Note: the PDK is modified. The flow below ran on ASAP7 with modified .lib files, in which the cells' delays, pin capacitances and power were randomly rescaled. The results are therefore not those of the original ASAP7. The other PDK files (.lef, .gds, wire RC) are unchanged.

### config.mk
export PLATFORM = asap7
export DESIGN_NAME = i2c_target_regfile_flat
export DESIGN_NICKNAME = d
export VERILOG_FILES = /design/src/rtl/i2c_target_pkg.sv /design/src/rtl/i2c_target_regfile_if.sv /design/src/rtl/i2c_bus_sync.sv /design/src/rtl/i2c_target_regfile.sv /design/src/flat_wrapper.sv
export SDC_FILE = /design/constraint.sdc
export NUM_CORES = 1
export LEC_CHECK = 0
export ABC_AREA = 1
export BUFFER_PORTS_ARGS = -buffer_cell BUFx2_ASAP7_75t_R
export CELL_PAD_IN_SITES_DETAIL_PLACEMENT = 1
export CELL_PAD_IN_SITES_GLOBAL_PLACEMENT = 1
export CORE_MARGIN = 0.5
export CORE_UTILIZATION = 25
export CORNER = TC
export DETAILED_ROUTE_END_ITERATION = 8
export PLACE_DENSITY = 0.47
export SYNTH_ARGS = -nofsm -noshare
export SYNTH_HDL_FRONTEND = slang
export SYNTH_SLANG_ARGS = --single-unit
export TC_NLDM_LIB_FILES = /design/modified/asap7sc7p5t_AO_RVT_TT_nldm_211120.lib /design/modified/asap7sc7p5t_INVBUF_RVT_TT_nldm_220122.lib /design/modified/asap7sc7p5t_OA_RVT_TT_nldm_211120.lib /design/modified/asap7sc7p5t_SIMPLE_RVT_TT_nldm_211120.lib /design/modified/asap7sc7p5t_SEQ_RVT_TT_nldm_220123.lib
### constraint.sdc
# times in ps, capacitances in fF
create_clock -name clk -period 473 [get_ports clk]
set_input_delay 23.65 -clock clk [delete_from_list [all_inputs] [get_ports clk]]
set_output_delay 23.65 -clock clk [all_outputs]
set_load 0.5 [all_outputs]
### src/rtl/i2c_target_pkg.sv
// rtl/i2c_target_pkg.sv - shared types, constants and helpers for the I2C target register file
// Contents:
//   state_t  : target protocol state machine encoding
//   ACK/NACK : SDA level of the acknowledge bit
//   pw_of()  : pointer width for a power-of-2 register count (minimum 1)
package i2c_target_pkg;

  typedef enum logic [3:0] {
    IDLE,
    ADDR,
    ADDR_ACK,
    PTR,
    PTR_ACK,
    WDATA,
    WDATA_ACK,
    RDATA,
    RDATA_ACK,
    WAIT_STOP
  } state_t;

  localparam logic ACK  = 1'b0;
  localparam logic NACK = 1'b1;

  function automatic int pw_of(input int n);
    int w;
    w = 1;
    for (int i = 1; i < 9; i++) begin
      if ((1 << i) < n) w = i + 1;
    end
    return w;
  endfunction

endpackage

### src/rtl/i2c_target_regfile_if.sv
// rtl/i2c_target_regfile_if.sv - open-drain I2C pad bundle between a target and the bus
// Signals:
//   scl_in       : raw SCL level seen at the pad
//   sda_in       : raw SDA level seen at the pad
//   sda_drive_en : 1 = target pulls SDA low, 0 = released (never driven high)
// Modports:
//   slave  : the target side (samples the pads, drives the pull-down enable)
//   master : the bus / pad side (presents levels, observes the pull-down enable)
interface i2c_target_regfile_if;

  logic scl_in;
  logic sda_in;
  logic sda_drive_en;

  modport slave (
    input  scl_in,
    input  sda_in,
    output sda_drive_en
  );

  modport master (
    output scl_in,
    output sda_in,
    input  sda_drive_en
  );

endinterface

### src/rtl/i2c_bus_sync.sv
// rtl/i2c_bus_sync.sv - SCL/SDA synchronizers with SCL edge and START/STOP detection
// Ports:
//   clk, rst            : system clock, asynchronous active-low reset
//   scl_in, sda_in      : raw pad levels
//   sda                 : synchronized SDA (the value to sample on scl_rise)
//   scl_rise, scl_fall  : one-cycle pulses on synchronized SCL edges
//   start_det, stop_det : one-cycle pulses on SDA fall / rise while SCL is high
module i2c_bus_sync (
  input  logic clk,
  input  logic rst,
  input  logic scl_in,
  input  logic sda_in,
  output logic sda,
  output logic scl_rise,
  output logic scl_fall,
  output logic start_det,
  output logic stop_det
);

  // [0],[1] form the 2-FF synchronizer; [2] is the previous synchronized value.
  logic [2:0] scl_sr;
  logic [2:0] sda_sr;

  always_ff @(posedge clk or negedge rst) begin
    if (!rst) begin
      scl_sr <= 3'b111;
      sda_sr <= 3'b111;
    end else begin
      scl_sr <= {scl_sr[1:0], scl_in};
      sda_sr <= {sda_sr[1:0], sda_in};
    end
  end

  assign sda      = sda_sr[1];
  assign scl_rise =  scl_sr[1] & ~scl_sr[2];
  assign scl_fall = ~scl_sr[1] &  scl_sr[2];

  // SCL must be high in both compared samples so an SDA change made right
  // around an SCL edge is never mistaken for a bus condition.
  assign start_det = scl_sr[1] & scl_sr[2] &  sda_sr[2] & ~sda_sr[1];
  assign stop_det  = scl_sr[1] & scl_sr[2] & ~sda_sr[2] &  sda_sr[1];

endmodule

### src/rtl/i2c_target_regfile.sv
// rtl/i2c_target_regfile.sv - I2C target exposing an NREGS x 8-bit register file
// Ports:
//   clk, rst         : system clock (>= 8x SCL), asynchronous active-low reset
//   bus              : pad bundle (scl_in, sda_in in; sda_drive_en out)
//   busy             : address-matched transfer in progress
//   wr_strobe        : one-cycle pulse per register written over I2C
//   wr_addr, wr_data : index and byte written, valid with wr_strobe
//   host_raddr       : local read index
//   host_rdata       : regs[host_raddr], combinational
module i2c_target_regfile
  import i2c_target_pkg::*;
#(
  parameter logic [6:0] DEV_ADDR = 7'h42,
  parameter int         NREGS    = 16,
  parameter int         PW       = pw_of(NREGS)
) (
  input  logic              clk,
  input  logic              rst,
  i2c_target_regfile_if.slave bus,
  output logic              busy,
  output logic              wr_strobe,
  output logic [PW-1:0]     wr_addr,
  output logic [7:0]        wr_data,
  input  logic [PW-1:0]     host_raddr,
  output logic [7:0]        host_rdata
);

  logic sda_s, scl_rise, scl_fall, start_det, stop_det;

  i2c_bus_sync u_sync (
    .clk       (clk),
    .rst       (rst),
    .scl_in    (bus.scl_in),
    .sda_in    (bus.sda_in),
    .sda       (sda_s),
    .scl_rise  (scl_rise),
    .scl_fall  (scl_fall),
    .start_det (start_det),
    .stop_det  (stop_det)
  );

  state_t        state, state_n;
  logic [2:0]    bitcnt, bitcnt_n;
  logic [7:0]    shreg, shreg_n;
  logic [PW-1:0] ptr, ptr_n;
  logic          rw, rw_n;
  logic          drive, drive_n;
  logic          busy_n, strobe_n;
  logic [PW-1:0] waddr_n;
  logic [7:0]    wdata_n;
  logic          reg_we;
  logic [7:0]    regs [NREGS];
  logic [7:0]    rx_byte;
  logic [7:0]    rd_byte;

  // Byte as it stands once the bit on the current SCL rise is shifted in.
  assign rx_byte = {shreg[6:0], sda_s};
  assign rd_byte = regs[ptr];

  assign bus.sda_drive_en = drive;
  assign host_rdata       = regs[host_raddr];

  always_ff @(posedge clk or negedge rst) begin
    if (!rst) begin
      state     <= IDLE;
      bitcnt    <= '0;
      shreg     <= '0;
      ptr       <= '0;
      rw        <= 1'b0;
      drive     <= 1'b0;
      busy      <= 1'b0;
      wr_strobe <= 1'b0;
      wr_addr   <= '0;
      wr_data   <= '0;
    end else begin
      state     <= state_n;
      bitcnt    <= bitcnt_n;
      shreg     <= shreg_n;
      ptr       <= ptr_n;
      rw        <= rw_n;
      drive     <= drive_n;
      busy      <= busy_n;
      wr_strobe <= strobe_n;
      wr_addr   <= waddr_n;
      wr_data   <= wdata_n;
    end
  end

  always_ff @(posedge clk or negedge rst) begin
    if (!rst) begin
      for (int i = 0; i < NREGS; i++) regs[i] <= '0;
    end else if (reg_we) begin
      regs[ptr] <= rx_byte;
    end
  end

  always_comb begin
    state_n  = state;
    bitcnt_n = bitcnt;
    shreg_n  = shreg;
    ptr_n    = ptr;
    rw_n     = rw;
    drive_n  = drive;
    busy_n   = busy;
    strobe_n = 1'b0;
    waddr_n  = wr_addr;
    wdata_n  = wr_data;
    reg_we   = 1'b0;

    if (start_det) begin
      // Also the repeated-START path: the pointer is deliberately kept.
      state_n  = ADDR;
      bitcnt_n = '0;
      drive_n  = 1'b0;
    end else if (stop_det) begin
      state_n  = IDLE;
      bitcnt_n = '0;
      drive_n  = 1'b0;
      busy_n   = 1'b0;
    end else begin
      case (state)
        IDLE: ;

        ADDR: begin
          if (scl_rise) begin
            shreg_n  = rx_byte;
            bitcnt_n = bitcnt + 3'd1;
            if (bitcnt == 3'd7) begin
              rw_n = sda_s;
              if (rx_byte[7:1] == DEV_ADDR) begin
                state_n = ADDR_ACK;
                busy_n  = 1'b1;
              end else begin
                state_n = WAIT_STOP;
                busy_n  = 1'b0;
              end
            end
          end
        end

        // In the ACK states the drive flag doubles as the phase marker:
        // the first fall starts the ACK bit, the second fall ends it.
        ADDR_ACK: begin
          if (scl_fall) begin
            if (!drive) begin
              drive_n = 1'b1;
            end else if (!rw) begin
              drive_n  = 1'b0;
              state_n  = PTR;
              bitcnt_n = '0;
            end else begin
              shreg_n  = rd_byte;
              drive_n  = ~rd_byte[7];
              state_n  = RDATA;
              bitcnt_n = '0;
            end
          end
        end

        PTR: begin
          if (scl_rise) begin
            shreg_n  = rx_byte;
            bitcnt_n = bitcnt + 3'd1;
            if (bitcnt == 3'd7) begin
              ptr_n   = rx_byte[PW-1:0];
              state_n = PTR_ACK;
            end
          end
        end

        PTR_ACK, WDATA_ACK: begin
          if (scl_fall) begin
            if (!drive) begin
              drive_n = 1'b1;
            end else begin
              drive_n  = 1'b0;
              state_n  = WDATA;
              bitcnt_n = '0;
            end
          end
        end

        WDATA: begin
          if (scl_rise) begin
            shreg_n  = rx_byte;
            bitcnt_n = bitcnt + 3'd1;
            if (bitcnt == 3'd7) begin
              reg_we   = 1'b1;
              strobe_n = 1'b1;
              waddr_n  = ptr;
              wdata_n  = rx_byte;
              ptr_n    = ptr + 1'b1;
              state_n  = WDATA_ACK;
            end
          end
        end

        // Bit 7 is already on the bus when this state is entered, so each
        // fall presents the next bit; the eighth fall hands SDA back.
        RDATA: begin
          if (scl_fall) begin
            if (bitcnt == 3'd7) begin
              drive_n  = 1'b0;
              state_n  = RDATA_ACK;
              bitcnt_n = '0;
            end else begin
              shreg_n  = {shreg[6:0], 1'b0};
              drive_n  = ~shreg[6];
              bitcnt_n = bitcnt + 3'd1;
            end
          end
        end

        // A fall is only reachable here after an ACKed rise, by which time
        // ptr has already advanced to the next register.
        RDATA_ACK: begin
          if (scl_rise) begin
            if (sda_s == NACK) begin
              state_n = WAIT_STOP;
              busy_n  = 1'b0;
            end else if (sda_s == ACK) begin
              ptr_n = ptr + 1'b1;
            end
          end else if (scl_fall) begin
            shreg_n  = rd_byte;
            drive_n  = ~rd_byte[7];
            state_n  = RDATA;
            bitcnt_n = '0;
          end
        end

        WAIT_STOP: ;

        default: begin
          state_n = IDLE;
          drive_n = 1'b0;
          busy_n  = 1'b0;
        end
      endcase
    end
  end

endmodule

### src/flat_wrapper.sv
// flat-port wrapper written by rule: the top's interface ports become plain ports
module i2c_target_regfile_flat import i2c_target_pkg::*;
#(
  parameter logic [6:0] DEV_ADDR = 7'h42,
  parameter int         NREGS    = 16,
  parameter int         PW       = pw_of(NREGS)
)
  (clk, rst, busy, wr_strobe, wr_addr, wr_data, host_raddr, host_rdata, bus_scl_in, bus_sda_in, bus_sda_drive_en);
  i2c_target_regfile_if bus_i ();
  input  logic clk;
  input  logic rst;
  output logic busy;
  output logic wr_strobe;
  output logic [PW-1:0] wr_addr;
  output logic [7:0] wr_data;
  input  logic [PW-1:0] host_raddr;
  output logic [7:0] host_rdata;
  input wire logic [$bits(bus_i.scl_in)-1:0] bus_scl_in;
  input wire logic [$bits(bus_i.sda_in)-1:0] bus_sda_in;
  output wire logic [$bits(bus_i.sda_drive_en)-1:0] bus_sda_drive_en;
  assign bus_i.scl_in = bus_scl_in;
  assign bus_i.sda_in = bus_sda_in;
  assign bus_sda_drive_en = bus_i.sda_drive_en;
  i2c_target_regfile #(.DEV_ADDR(DEV_ADDR), .NREGS(NREGS), .PW(PW)) u_core (.clk(clk), .rst(rst), .bus(bus_i), .busy(busy), .wr_strobe(wr_strobe), .wr_addr(wr_addr), .wr_data(wr_data), .host_raddr(host_raddr), .host_rdata(host_rdata));
endmodule
### asap7_excerpts/config.mk
# Excerpt of asap7/config.mk
# A value set with ?= is a default, which the design's own settings replace.
export DONT_USE_CELLS          = *x1p*_ASAP7* *xp*_ASAP7*
export DONT_USE_CELLS          += SDF* ICG*
export IO_PLACER_H             ?= M4
export IO_PLACER_V             ?= M5
export MIN_ROUTING_LAYER       ?= M2
export MIN_CLK_ROUTING_LAYER   ?= M4
export MAX_ROUTING_LAYER       ?= M7
### asap7_excerpts/tech.lef
# Excerpt of asap7/lef/asap7_tech_1x_201209.lef
LAYER M2
  TYPE ROUTING ;
  DIRECTION HORIZONTAL ;
  WIDTH 0.018 ;
  PITCH 0.045 0.036 ;
END M2
LAYER M3
  TYPE ROUTING ;
  DIRECTION VERTICAL ;
  PITCH 0.036 ;
  WIDTH 0.018 ;
END M3
LAYER M4
  TYPE ROUTING ;
  DIRECTION HORIZONTAL ;
  PITCH 0.048 ;
  WIDTH 0.024 ;
END M4
LAYER M5
  TYPE ROUTING ;
  DIRECTION VERTICAL ;
  PITCH 0.048 ;
  WIDTH 0.024 ;
END M5
LAYER M6
  TYPE ROUTING ;
  DIRECTION HORIZONTAL ;
  PITCH 0.064 ;
  WIDTH 0.032 ;
END M6
LAYER M7
  TYPE ROUTING ;
  DIRECTION VERTICAL ;
  PITCH 0.064 ;
  WIDTH 0.032 ;
  TYPE ROUTING ;
  DIRECTION VERTICAL ;
END M7
# Excerpt of asap7/lef/asap7sc7p5t_28_R_1x_220121a.lef
SITE asap7sc7p5t
  CLASS CORE ;
  SIZE 0.054 BY 0.270 ;
END asap7sc7p5t
### asap7_excerpts/setRC.tcl
# Excerpt of asap7/setRC.tcl
# kohm/um and fF/um, for estimates until the routed wires are extracted.
set_layer_rc -layer M2 -resistance 4.62311E-02 -capacitance 1.84542E-01
set_layer_rc -layer M3 -resistance 3.63251E-02 -capacitance 1.53955E-01
set_layer_rc -layer M4 -resistance 2.03083E-02 -capacitance 1.89434E-01
set_layer_rc -layer M5 -resistance 1.93005E-02 -capacitance 1.71593E-01
set_layer_rc -layer M6 -resistance 1.18619E-02 -capacitance 1.76146E-01
set_layer_rc -layer M7 -resistance 1.25311E-02 -capacitance 1.47030E-01
set_wire_rc -signal -resistance 3.23151E-02 -capacitance 1.73323E-01
set_wire_rc -clock -resistance 5.13971E-02 -capacitance 1.44549E-01
### asap7_excerpts/modified/cells.lib
/* modified .lib: these are not the original PDK's values */
/* An excerpt, not the whole library; the values are the modified ones that the flow read. Cells:
   for some kinds of gate, the type with the most total area after synthesis. Some cells of the
   worst setup path after layout are included. Some of that path's arcs have their delay table, with
   only the index points near the path's slews and loads. Of an arc's conditions, only those that
   set its delay on the path are kept. Further tables are examples, with their first few index
   points only. Units and nominal conditions, the same in each file, are given once. Everything else
   is left out. */
/* /design/modified/asap7sc7p5t_AO_RVT_TT_nldm_211120.lib (modified) */
library (asap7sc7p5t_AO_RVT_TT_nldm_211120) {
  delay_model : table_lookup;
  capacitive_load_unit (1,ff);
  leakage_power_unit : "1pW";
  time_unit : "1ps";
  voltage_unit : "1V";
  nom_voltage : 0.7;
  lu_table_template (delay_template_7x7_x1) {
    variable_1 : input_net_transition;
    variable_2 : total_output_net_capacitance;
  }
  power_lut_template (power_template_7x7_x1) {
    variable_1 : input_transition_time;
    variable_2 : total_output_net_capacitance;
  }
  cell (AO21x1_ASAP7_75t_R) {
    area : 0.08748;
    leakage_power () {
      value : 86.1464;
    }
    pin (Y) {
      direction : output;
      function : "(A1 * A2) + (B)";
      timing () {
        related_pin : "A1";
        timing_sense : positive_unate;
        timing_type : combinational;
        cell_rise (delay_template_7x7_x1) {
          index_1 ("5, 10, 20");
          index_2 ("0.72, 1.44");
          values ( \
            "15.9871, 19.1249", \
            "17.0494, 20.1857", \
            "19.0007, 22.1403" \
          );
        }
      }
      internal_power () {
        related_pin : "B";
        when : "(!A1 * !A2)";
        rise_power (power_template_7x7_x1) {
          index_1 ("5, 10, 20");
          index_2 ("0.72, 1.44");
          values ( \
            "0.11219, 0.11669", \
            "0.107572, 0.111818", \
            "0.103048, 0.106626" \
          );
        }
      }
    }
    pin (A1) {
      direction : input;
      capacitance : 0.550465;
      rise_capacitance : 0.550465;
      fall_capacitance : 0.542004;
    }
    pin (A2) {
      direction : input;
      capacitance : 0.56432;
      rise_capacitance : 0.56432;
      fall_capacitance : 0.563914;
    }
    pin (B) {
      direction : input;
      capacitance : 0.56503;
      rise_capacitance : 0.558865;
      fall_capacitance : 0.56503;
    }
  }
}
/* /design/modified/asap7sc7p5t_INVBUF_RVT_TT_nldm_220122.lib (modified) */
library (asap7sc7p5t_INVBUF_RVT_TT_nldm_211120) {
  lu_table_template (delay_template_7x7_x1) {
    variable_1 : input_net_transition;
    variable_2 : total_output_net_capacitance;
  }
  cell (BUFx12f_ASAP7_75t_R) {
    area : 0.26244;
    leakage_power () {
      value : 523.869;
    }
    pin (Y) {
      direction : output;
      function : "A";
    }
    pin (A) {
      direction : input;
      capacitance : 2.41317;
      rise_capacitance : 2.41317;
      fall_capacitance : 2.41165;
    }
  }
  cell (BUFx3_ASAP7_75t_R) {
    area : 0.08748;
    pin (Y) {
      direction : output;
      function : "A";
      timing () {
        related_pin : "A";
        timing_sense : positive_unate;
        timing_type : combinational;
        cell_rise (delay_template_7x7_x1) {
          index_1 ("20, 40");
          index_2 ("11.52, 23.04, 46.08");
          values ( \
            "46.58, 67.1719, 108.099", \
            "53.9055, 74.4755, 115.207" \
          );
        }
      }
    }
    pin (A) {
      direction : input;
      capacitance : 0.648478;
      rise_capacitance : 0.648478;
      fall_capacitance : 0.648453;
    }
  }
  cell (INVx1_ASAP7_75t_R) {
    area : 0.04374;
    leakage_power () {
      value : 29.6721;
    }
    pin (Y) {
      direction : output;
      function : "!A";
      timing () {
        related_pin : "A";
        timing_sense : negative_unate;
        timing_type : combinational;
        cell_rise (delay_template_7x7_x1) {
          index_1 ("5, 10");
          index_2 ("0.72, 1.44");
          values ( \
            "6.69994, 9.54601", \
            "8.43838, 11.2674" \
          );
        }
      }
    }
    pin (A) {
      direction : input;
      capacitance : 0.644725;
      rise_capacitance : 0.644725;
      fall_capacitance : 0.644433;
    }
  }
}
/* /design/modified/asap7sc7p5t_OA_RVT_TT_nldm_211120.lib (modified) */
library (asap7sc7p5t_OA_RVT_TT_nldm_211120) {
  lu_table_template (delay_template_7x7_x1) {
    variable_1 : input_net_transition;
    variable_2 : total_output_net_capacitance;
  }
  power_lut_template (power_template_7x7_x1) {
    variable_1 : input_transition_time;
    variable_2 : total_output_net_capacitance;
  }
  cell (OAI21x1_ASAP7_75t_R) {
    area : 0.11664;
    leakage_power () {
      value : 84.051;
    }
    pin (Y) {
      direction : output;
      function : "(!A1 * !A2) + (!B)";
      timing () {
        related_pin : "B";
        timing_sense : negative_unate;
        timing_type : combinational;
        when : "(!A1 * A2)";
        cell_rise (delay_template_7x7_x1) {
          index_1 ("10, 20, 40");
          index_2 ("0.72, 1.44");
          values ( \
            "6.99433, 8.48734", \
            "9.25557, 11.2944", \
            "12.3121, 15.2167" \
          );
        }
      }
      internal_power () {
        related_pin : "B";
        when : "(!A1 * A2)";
        rise_power (power_template_7x7_x1) {
          index_1 ("5, 10, 20");
          index_2 ("0.72, 1.44");
          values ( \
            "0.448821, 0.453642", \
            "0.435748, 0.444478", \
            "0.430067, 0.432618" \
          );
        }
      }
    }
    pin (A1) {
      direction : input;
      capacitance : 1.12352;
      rise_capacitance : 1.12352;
      fall_capacitance : 1.10802;
    }
    pin (A2) {
      direction : input;
      capacitance : 0.962022;
      rise_capacitance : 0.962022;
      fall_capacitance : 0.961946;
    }
    pin (B) {
      direction : input;
      capacitance : 1.2632;
      rise_capacitance : 1.26104;
      fall_capacitance : 1.2632;
    }
  }
}
/* /design/modified/asap7sc7p5t_SIMPLE_RVT_TT_nldm_211120.lib (modified) */
library (asap7sc7p5t_SIMPLE_RVT_TT_nldm_211120) {
  lu_table_template (delay_template_7x7_x1) {
    variable_1 : input_net_transition;
    variable_2 : total_output_net_capacitance;
  }
  cell (AND3x1_ASAP7_75t_R) {
    area : 0.08748;
    leakage_power () {
      value : 103.783;
    }
    pin (Y) {
      direction : output;
      function : "(A * B * C)";
      timing () {
        related_pin : "A";
        timing_sense : positive_unate;
        timing_type : combinational;
        cell_rise (delay_template_7x7_x1) {
          index_1 ("20, 40, 80, 160");
          index_2 ("0.72, 1.44");
          values ( \
            "28.6716, 32.7632", \
            "34.0318, 38.2462", \
            "41.2797, 45.5026", \
            "51.5109, 55.8851" \
          );
        }
      }
    }
    pin (A) {
      direction : input;
      capacitance : 0.53078;
      rise_capacitance : 0.530192;
      fall_capacitance : 0.53078;
    }
    pin (B) {
      direction : input;
      capacitance : 0.497714;
      rise_capacitance : 0.497714;
      fall_capacitance : 0.486991;
    }
    pin (C) {
      direction : input;
      capacitance : 0.497061;
      rise_capacitance : 0.497061;
      fall_capacitance : 0.485349;
    }
  }
  cell (NAND2x1_ASAP7_75t_R) {
    area : 0.08748;
    leakage_power () {
      value : 70.2513;
    }
    pin (Y) {
      direction : output;
      function : "(!A) + (!B)";
      timing () {
        related_pin : "B";
        timing_sense : negative_unate;
        timing_type : combinational;
        cell_fall (delay_template_7x7_x1) {
          index_1 ("40, 80");
          index_2 ("0.72, 1.44");
          values ( \
            "16.5167, 21.631", \
            "20.4558, 27.3765" \
          );
        }
      }
    }
    pin (A) {
      direction : input;
      capacitance : 1.27734;
      rise_capacitance : 1.27734;
      fall_capacitance : 1.23062;
    }
    pin (B) {
      direction : input;
      capacitance : 1.27753;
      rise_capacitance : 1.27561;
      fall_capacitance : 1.27753;
    }
  }
  cell (NOR2x1_ASAP7_75t_R) {
    area : 0.08748;
    leakage_power () {
      value : 48.4171;
    }
    pin (Y) {
      direction : output;
      function : "(!A * !B)";
    }
    pin (A) {
      direction : input;
      capacitance : 0.911238;
      rise_capacitance : 0.877006;
      fall_capacitance : 0.911238;
    }
    pin (B) {
      direction : input;
      capacitance : 0.925634;
      rise_capacitance : 0.925634;
      fall_capacitance : 0.923386;
    }
  }
  cell (NOR2x2_ASAP7_75t_R) {
    area : 0.1458;
    pin (Y) {
      direction : output;
      function : "(!A * !B)";
      timing () {
        related_pin : "A";
        timing_sense : negative_unate;
        timing_type : combinational;
        cell_rise (delay_template_7x7_x1) {
          index_1 ("40, 80");
          index_2 ("1.44, 2.88, 5.76, 11.52");
          values ( \
            "23.5698, 29.148, 38.8897, 55.7294", \
            "29.413, 36.795, 48.9834, 69.0674" \
          );
        }
      }
    }
    pin (A) {
      direction : input;
      capacitance : 1.75702;
      rise_capacitance : 1.695;
      fall_capacitance : 1.75702;
    }
    pin (B) {
      direction : input;
      capacitance : 1.86626;
      rise_capacitance : 1.86626;
      fall_capacitance : 1.8596;
    }
  }
  cell (OR3x1_ASAP7_75t_R) {
    area : 0.08748;
    leakage_power () {
      value : 51.369;
    }
    pin (Y) {
      direction : output;
      function : "(A) + (B) + (C)";
      timing () {
        related_pin : "A";
        timing_sense : positive_unate;
        timing_type : combinational;
        cell_rise (delay_template_7x7_x1) {
          index_1 ("5, 10, 20");
          index_2 ("0.72, 1.44");
          values ( \
            "21.0214, 25.8567", \
            "23.669, 28.4951", \
            "28.2115, 33.0493" \
          );
        }
      }
    }
    pin (A) {
      direction : input;
      capacitance : 0.644745;
      rise_capacitance : 0.644745;
      fall_capacitance : 0.642459;
    }
    pin (B) {
      direction : input;
      capacitance : 0.602838;
      rise_capacitance : 0.5905;
      fall_capacitance : 0.602838;
    }
    pin (C) {
      direction : input;
      capacitance : 0.603149;
      rise_capacitance : 0.589661;
      fall_capacitance : 0.603149;
    }
  }
  cell (TIEHIx1_ASAP7_75t_R) {
    area : 0.04374;
    leakage_power () {
      value : 0.666393;
    }
    pin (H) {
      direction : output;
      function : "1";
    }
  }
  cell (XOR2x2_ASAP7_75t_R) {
    area : 0.16038;
    leakage_power () {
      value : 198.615;
    }
    pin (Y) {
      direction : output;
      function : "(A * !B) + (!A * B)";
      timing () {
        related_pin : "A";
        timing_sense : positive_unate;
        timing_type : combinational;
        when : "!B";
        cell_rise (delay_template_7x7_x1) {
          index_1 ("5, 10, 20");
          index_2 ("1.44, 2.88");
          values ( \
            "28.4447, 33.2688", \
            "29.9343, 34.7551", \
            "32.6963, 37.4946" \
          );
        }
      }
    }
    pin (A) {
      direction : input;
      capacitance : 1.06817;
      rise_capacitance : 0.973411;
      fall_capacitance : 1.06817;
    }
    pin (B) {
      direction : input;
      capacitance : 1.12756;
      rise_capacitance : 1.12756;
      fall_capacitance : 1.11863;
    }
  }
}
/* /design/modified/asap7sc7p5t_SEQ_RVT_TT_nldm_220123.lib (modified) */
library (asap7sc7p5t_SEQ_RVT_TT_nldm_220123) {
  lu_table_template (delay_template_7x7) {
    variable_1 : input_net_transition;
    variable_2 : total_output_net_capacitance;
  }
  power_lut_template (passive_power_template_7x1) {
    variable_1 : input_transition_time;
  }
  cell (DFFASRHQNx1_ASAP7_75t_R) {
    area : 0.37908;
    leakage_power () {
      value : 187.561;
    }
    pin (QN) {
      direction : output;
      function : "IQN";
      timing () {
        related_pin : "CLK";
        timing_sense : non_unate;
        timing_type : rising_edge;
        cell_fall (delay_template_7x7) {
          index_1 ("10, 20");
          index_2 ("1.44, 2.88, 5.76");
          values ( \
            "81.4067, 93.7657, 112.029", \
            "85.975, 98.3364, 116.603" \
          );
        }
      }
    }
    pin (CLK) {
      direction : input;
      capacitance : 0.453641;
      rise_capacitance : 0.453641;
      fall_capacitance : 0.451874;
      internal_power () {
        when : "(!D * !RESETN * !SETN * !QN)";
        rise_power (passive_power_template_7x1) {
          index_1 ("5, 10, 20");
          values ( \
            "0.269684, 0.266749, 0.26182" \
          );
        }
      }
    }
    pin (D) {
      direction : input;
      capacitance : 0.550445;
      rise_capacitance : 0.550445;
      fall_capacitance : 0.54758;
    }
    pin (RESETN) {
      direction : input;
      capacitance : 0.724994;
      rise_capacitance : 0.724994;
      fall_capacitance : 0.722578;
    }
    pin (SETN) {
      direction : input;
      capacitance : 1.05786;
      rise_capacitance : 1.0557;
      fall_capacitance : 1.05786;
    }
    ff (IQN,IQNN) {
      clear : "!SETN";
      clocked_on : "CLK";
      next_state : "!D";
      preset : "!RESETN";
    }
  }
}
The following results are with the modified .lib, not the original.
The excerpt's cells in the synthesized netlist
{"cell": "DFFASRHQNx1", "n": 168, "area_um2": 63.685}
{"cell": "OAI21x1", "n": 189, "area_um2": 22.045}
{"cell": "AO21x1", "n": 181, "area_um2": 15.834}
{"cell": "NAND2x1", "n": 136, "area_um2": 11.897}
{"cell": "INVx1", "n": 191, "area_um2": 8.354}
{"cell": "AND3x1", "n": 60, "area_um2": 5.249}
{"cell": "BUFx12f", "n": 15, "area_um2": 3.937}
{"cell": "NOR2x1", "n": 19, "area_um2": 1.662}
{"cell": "BUFx3", "n": 10, "area_um2": 0.875}
{"cell": "XOR2x2", "n": 3, "area_um2": 0.481}
{"cell": "NOR2x2", "n": 1, "area_um2": 0.146}
{"cell": "OR3x1", "n": 1, "area_um2": 0.087}
{"cell": "TIEHIx1", "n": 1, "area_um2": 0.044}
{"cell": "other types (22)", "n": 266, "area_um2": 31.886}
{"cell": "total", "n": 1241, "area_um2": 166.183}

Worst setup path after layout, arc by arc
Extracted parasitics: loads include the wires, and delays are computed at the effective capacitance, not at the whole load.
{"block": "layout_path_start", "path_kind": "register to register", "launch_clk_at_ps": 117.0}
{"cell": "DFFASRHQNx1", "pins": "CLK->QN", "edges": "rise->fall", "wire_delay_in_ps": 0.0, "in_slew_ps": 18.7, "fanout": 7, "load_fF": 5.69, "cell_delay_ps": 115.3}
{"cell": "NOR2x2", "pins": "A->Y", "edges": "fall->rise", "wire_delay_in_ps": 0.3, "in_slew_ps": 77.8, "fanout": 5, "load_fF": 3.94, "cell_delay_ps": 40.7}
{"cell": "AND2x4", "pins": "B->Y", "edges": "rise->rise", "wire_delay_in_ps": 0.4, "in_slew_ps": 46.6, "fanout": 17, "load_fF": 11.86, "cell_delay_ps": 41.8}
{"cell": "AND3x1", "pins": "A->Y", "edges": "rise->rise", "wire_delay_in_ps": 4.5, "in_slew_ps": 39.4, "fanout": 1, "load_fF": 1.35, "cell_delay_ps": 37.5}
{"cell": "BUFx6f", "pins": "A->Y", "edges": "rise->rise", "wire_delay_in_ps": 0.1, "in_slew_ps": 22.1, "fanout": 18, "load_fF": 16.89, "cell_delay_ps": 37.9}
{"cell": "AND3x1", "pins": "A->Y", "edges": "rise->rise", "wire_delay_in_ps": 8.2, "in_slew_ps": 49.1, "fanout": 2, "load_fF": 1.41, "cell_delay_ps": 39.6}
{"cell": "BUFx3", "pins": "A->Y", "edges": "rise->rise", "wire_delay_in_ps": 0.1, "in_slew_ps": 22.4, "fanout": 10, "load_fF": 12.71, "cell_delay_ps": 47.9}
{"cell": "NAND2x1", "pins": "B->Y", "edges": "rise->fall", "wire_delay_in_ps": 3.4, "in_slew_ps": 59.6, "fanout": 1, "load_fF": 1.31, "cell_delay_ps": 23.4}
{"cell": "OAI21x1", "pins": "B->Y", "edges": "fall->rise", "wire_delay_in_ps": 0.1, "in_slew_ps": 36.4, "fanout": 1, "load_fF": 0.61, "cell_delay_ps": 11.3}
{"block": "layout_capture", "t_arrival_ps": 529.6, "required_time_ps": 557.6, "path_slack_ps": 27.9}

The following results are with the modified .lib, not the original.
==> impl_metrics.csv <==
group,metric,value,unit
timing,hold_violations,0,
worst_setup_path,worstPathArrival,530,ps
worst_setup_path,endpoint_kind,"register",
timing,fin_crit_sh,94.1,%
worst_setup_path,start_kind,"register",
timing,worst_pin_slew,176,ps
clock_network,htree_levels,4,
synthesis,synth_seq_cells,168,
worst_setup_path,worstSetupStartpoint,"u_core.state[2]$_DFFE_PN0P_",
floorplan,die_w,26.8,um
timing,maxSlewViolCount,0,
placement,portBuffers,30,
synthesis,synthArstFlopShare,100,%
global_routing,grt_pass1_vias,10800,
finish,antennaDiodeCount,0,
global_routing,grt.overflow.total,0,
synthesis,syn_inst,1241,
routing,drt.antenna.violating_nets,0,
synthesis,yosys.area.top_type_share,38.3,%
global_routing,grt_usage,8.49,%
synthesis,synth_area_leaders,"DFFASRHQNx1 38%, OAI21x1 13%, AO21x1 9.5%",
routing,drt_iter0_markers,174,
routing,num_vias,12200,
clock_network,clkTransAtPathRegs,19,ps
finish,fill_cells,3517,
finish,drive_gt1_share,13.6,%
floorplan,core_area,659,um^2
timing,hold_slack,7.12,ps
timing,timing.fmax,2.25,GHz
timing,setup_tns,0,ps
finish,layout_commonest_cell,"INVx1",
clock_network,cts_tree,"built",
clock_network,cts_sinks,168,
routing,drc,0,
timing,rsz0062_at_grt,"false",
power,power.total,1260,uW
worst_setup_path,crit_required,558,ps
timing,period_needed,445,ps
placement,gp_congestion,0.539,
clock_network,clk_latency,117,ps
floorplan,die_h,26.8,um
floorplan,rows,95,
synthesis,yosys_warnings,1,
finish,area_growth,12.1,%
routing,routed_wl,4860,um
synthesis,ys.flop_type,"DFFASRHQNx1",
synthesis,syn-cell-area,166,um^2
flow_run,maxCapViolCount,0,
global_routing,grt_pass1_wl,7090,um
clock_network,cts_root_buffer,"BUFx8",
routing,via_per_inst,7.23,
timing,relSlewSlack,44.9,%
power,vdd_drop_max,3.41,mV
synthesis,avgSynthCellArea,0.134,um^2
finish,final_area,186,um^2
worst_setup_path,critPathKind,"reg2reg",
synthesis,ys_seq_area_share,38.3,%
synthesis,synth_top_cell_by_area,"DFFASRHQNx1",
global_routing,grt_max_degree,61,
synthesis,synth_cell_types,35,
finish,layout_common_cells,"190 x INVx1, 189 x OAI21x1, 181 x AO21x1, 168 x DFFASRHQNx1, 168 x TIEHIx1",
floorplan,die_area,717,um^2
floorplan,io_pins,31,
min_path,hp-class,"in2async",
routing,first_pass_iters,2,
power,leakagePower,0.101,uW
finish,final_nets,1438,
worst_setup_path,regToRegStartpoint,"u_core.state[2]$_DFFE_PN0P_",
timing,worst_clock_skew,10.9,ps
finish,final_util,28.3,%
timing,setup_viol,0,
placement,post_dp_cell_area,178,um^2
outcome,status,"complete, no violations",
clock_network,numCtsBuffers,17,
worst_setup_path,critical_path.max_fanout,18,
power,powerDensity,6750,mW/mm^2
placement,dp_hpwl,3370,um
clock_network,clk_path_buf_depth,2,
routing,avgRoutedWirePerCell,2.89,um
floorplan,start_util,25.2,%
-- per-layer routing --
| metal | up-vias | share of wire, % | global-route usage (%) | routed length (um) |
|---|---|---|---|---|
| M3 | 342 | 48 | 16.6 | 2340 |
| M1 | 4333 | - | - | - |
| M5 | 0 | 1.2 | 1.72 | 58 |
| M2 | 7444 | 47 | 21.6 | 2260 |
| M7 | - | 0 | 0 | 0 |
| M6 | 0 | 0 | 0 | 0 |
| M4 | 34 | 4.1 | 1.57 | 197 |
-- worst paths after layout --
check,to,slack (ps),depth (start not counted)
worst max-delay path,u_core.regs[32]$_DFFE_PN0P_,28,8
worst min-delay path,u_core.regs[92]$_DFFE_PN0P_,7,5
worst max register to register,u_core.regs[32]$_DFFE_PN0P_,28,8
worst min register to register,u_core.u_sync.scl_sr[1]$_DFF_PN1_,62,1
max in group asynchronous,u_core.u_sync.scl_sr[0]$_DFF_PN1_,324,5
min in group clk,u_core.u_sync.scl_sr[0]$_DFF_PN1_,25,6
-- what timing repair did --
item | 4_1_cts | 5_1_grt
endpoints found under the hold margin | 71 | 0
setup endpoints to repair | 0 | 3
setup buffers | 0 | 0
hold buffers | 14 | 0
-- layout make-up --
cell class                      instances  area, um^2  area share (%)
Multi-Input combinational cell        790        83.7            44.9
Sequential cell                       168        63.7            34.2
Timing Repair Buffer                   92        8.63            4.63
Inverter                              193        8.53            4.58
Tie cell                              168        7.35            3.94
Tap cell                              238        6.94            3.73
Clock buffer                           24        6.91            3.71
Clock inverter                          7       0.554           0.297
-- synthesized netlist by cell type (9+ instances only) --
master,number
AND2x2,32
AND3x1,60
AO21x1,181
AOI21x1,47
AOI22x1,61
BUFx12f,15
BUFx2,52
BUFx3,10
BUFx6f,10
DFFASRHQNx1,168
INVx1,191
NAND2x1,136
NAND2x2,14
NOR2x1,19
OA21x2,9
OAI21x1,189
OAI22x1,12
-- metrics by stage --
step,setup slack (ps),std cells
after global placement,20.1,1635
final,27.9,1680
after global routing,12.6,1680
after CTS,7.46,1680
after detailed placement,19.2,1635
after floorplan,37.5,1408
-- where the power goes --
part           total, uW  leakage [uW]  internal, uW  switching [uW]
combinational        461        0.0779           145             316
sequential           263        0.0155           251            12.0
clock                534       0.00730           340             194
total               1260         0.101           736             522
-- state kept, by name, indices dropped and copies added (netlist names), 3 cells and up --
signal	count
u_core.u_sync.scl_sr	3
u_core.regs	128
u_core.u_sync.sda_sr	3
u_core.state	4
u_core.wr_addr	4
u_core.wr_data	8
u_core.ptr	4
u_core.shreg	7
u_core.bitcnt	3
-- logic make-up after synthesis --
group                     Yosys count  synth area share (%)
xor gates and xnor gates            3                 0.290
and+or+nand+nor                   276                  15.8
AOI/OAI and AO/OA                 511                  34.3
other                               1                0.0263
buffers and inverters             282                  11.3
DFF                               168                  38.3
-- worst max-delay path, stage by stage, from the launching register on --
cell and delay, ps:
DFFASRHQNx1 115, NOR2x2 41, AND2x4 42, AND3x1 38
BUFx6f 38, AND3x1 40, BUFx3 48, NAND2x1 23
OAI21x1 11
Power figures use the tool's default switching activity.
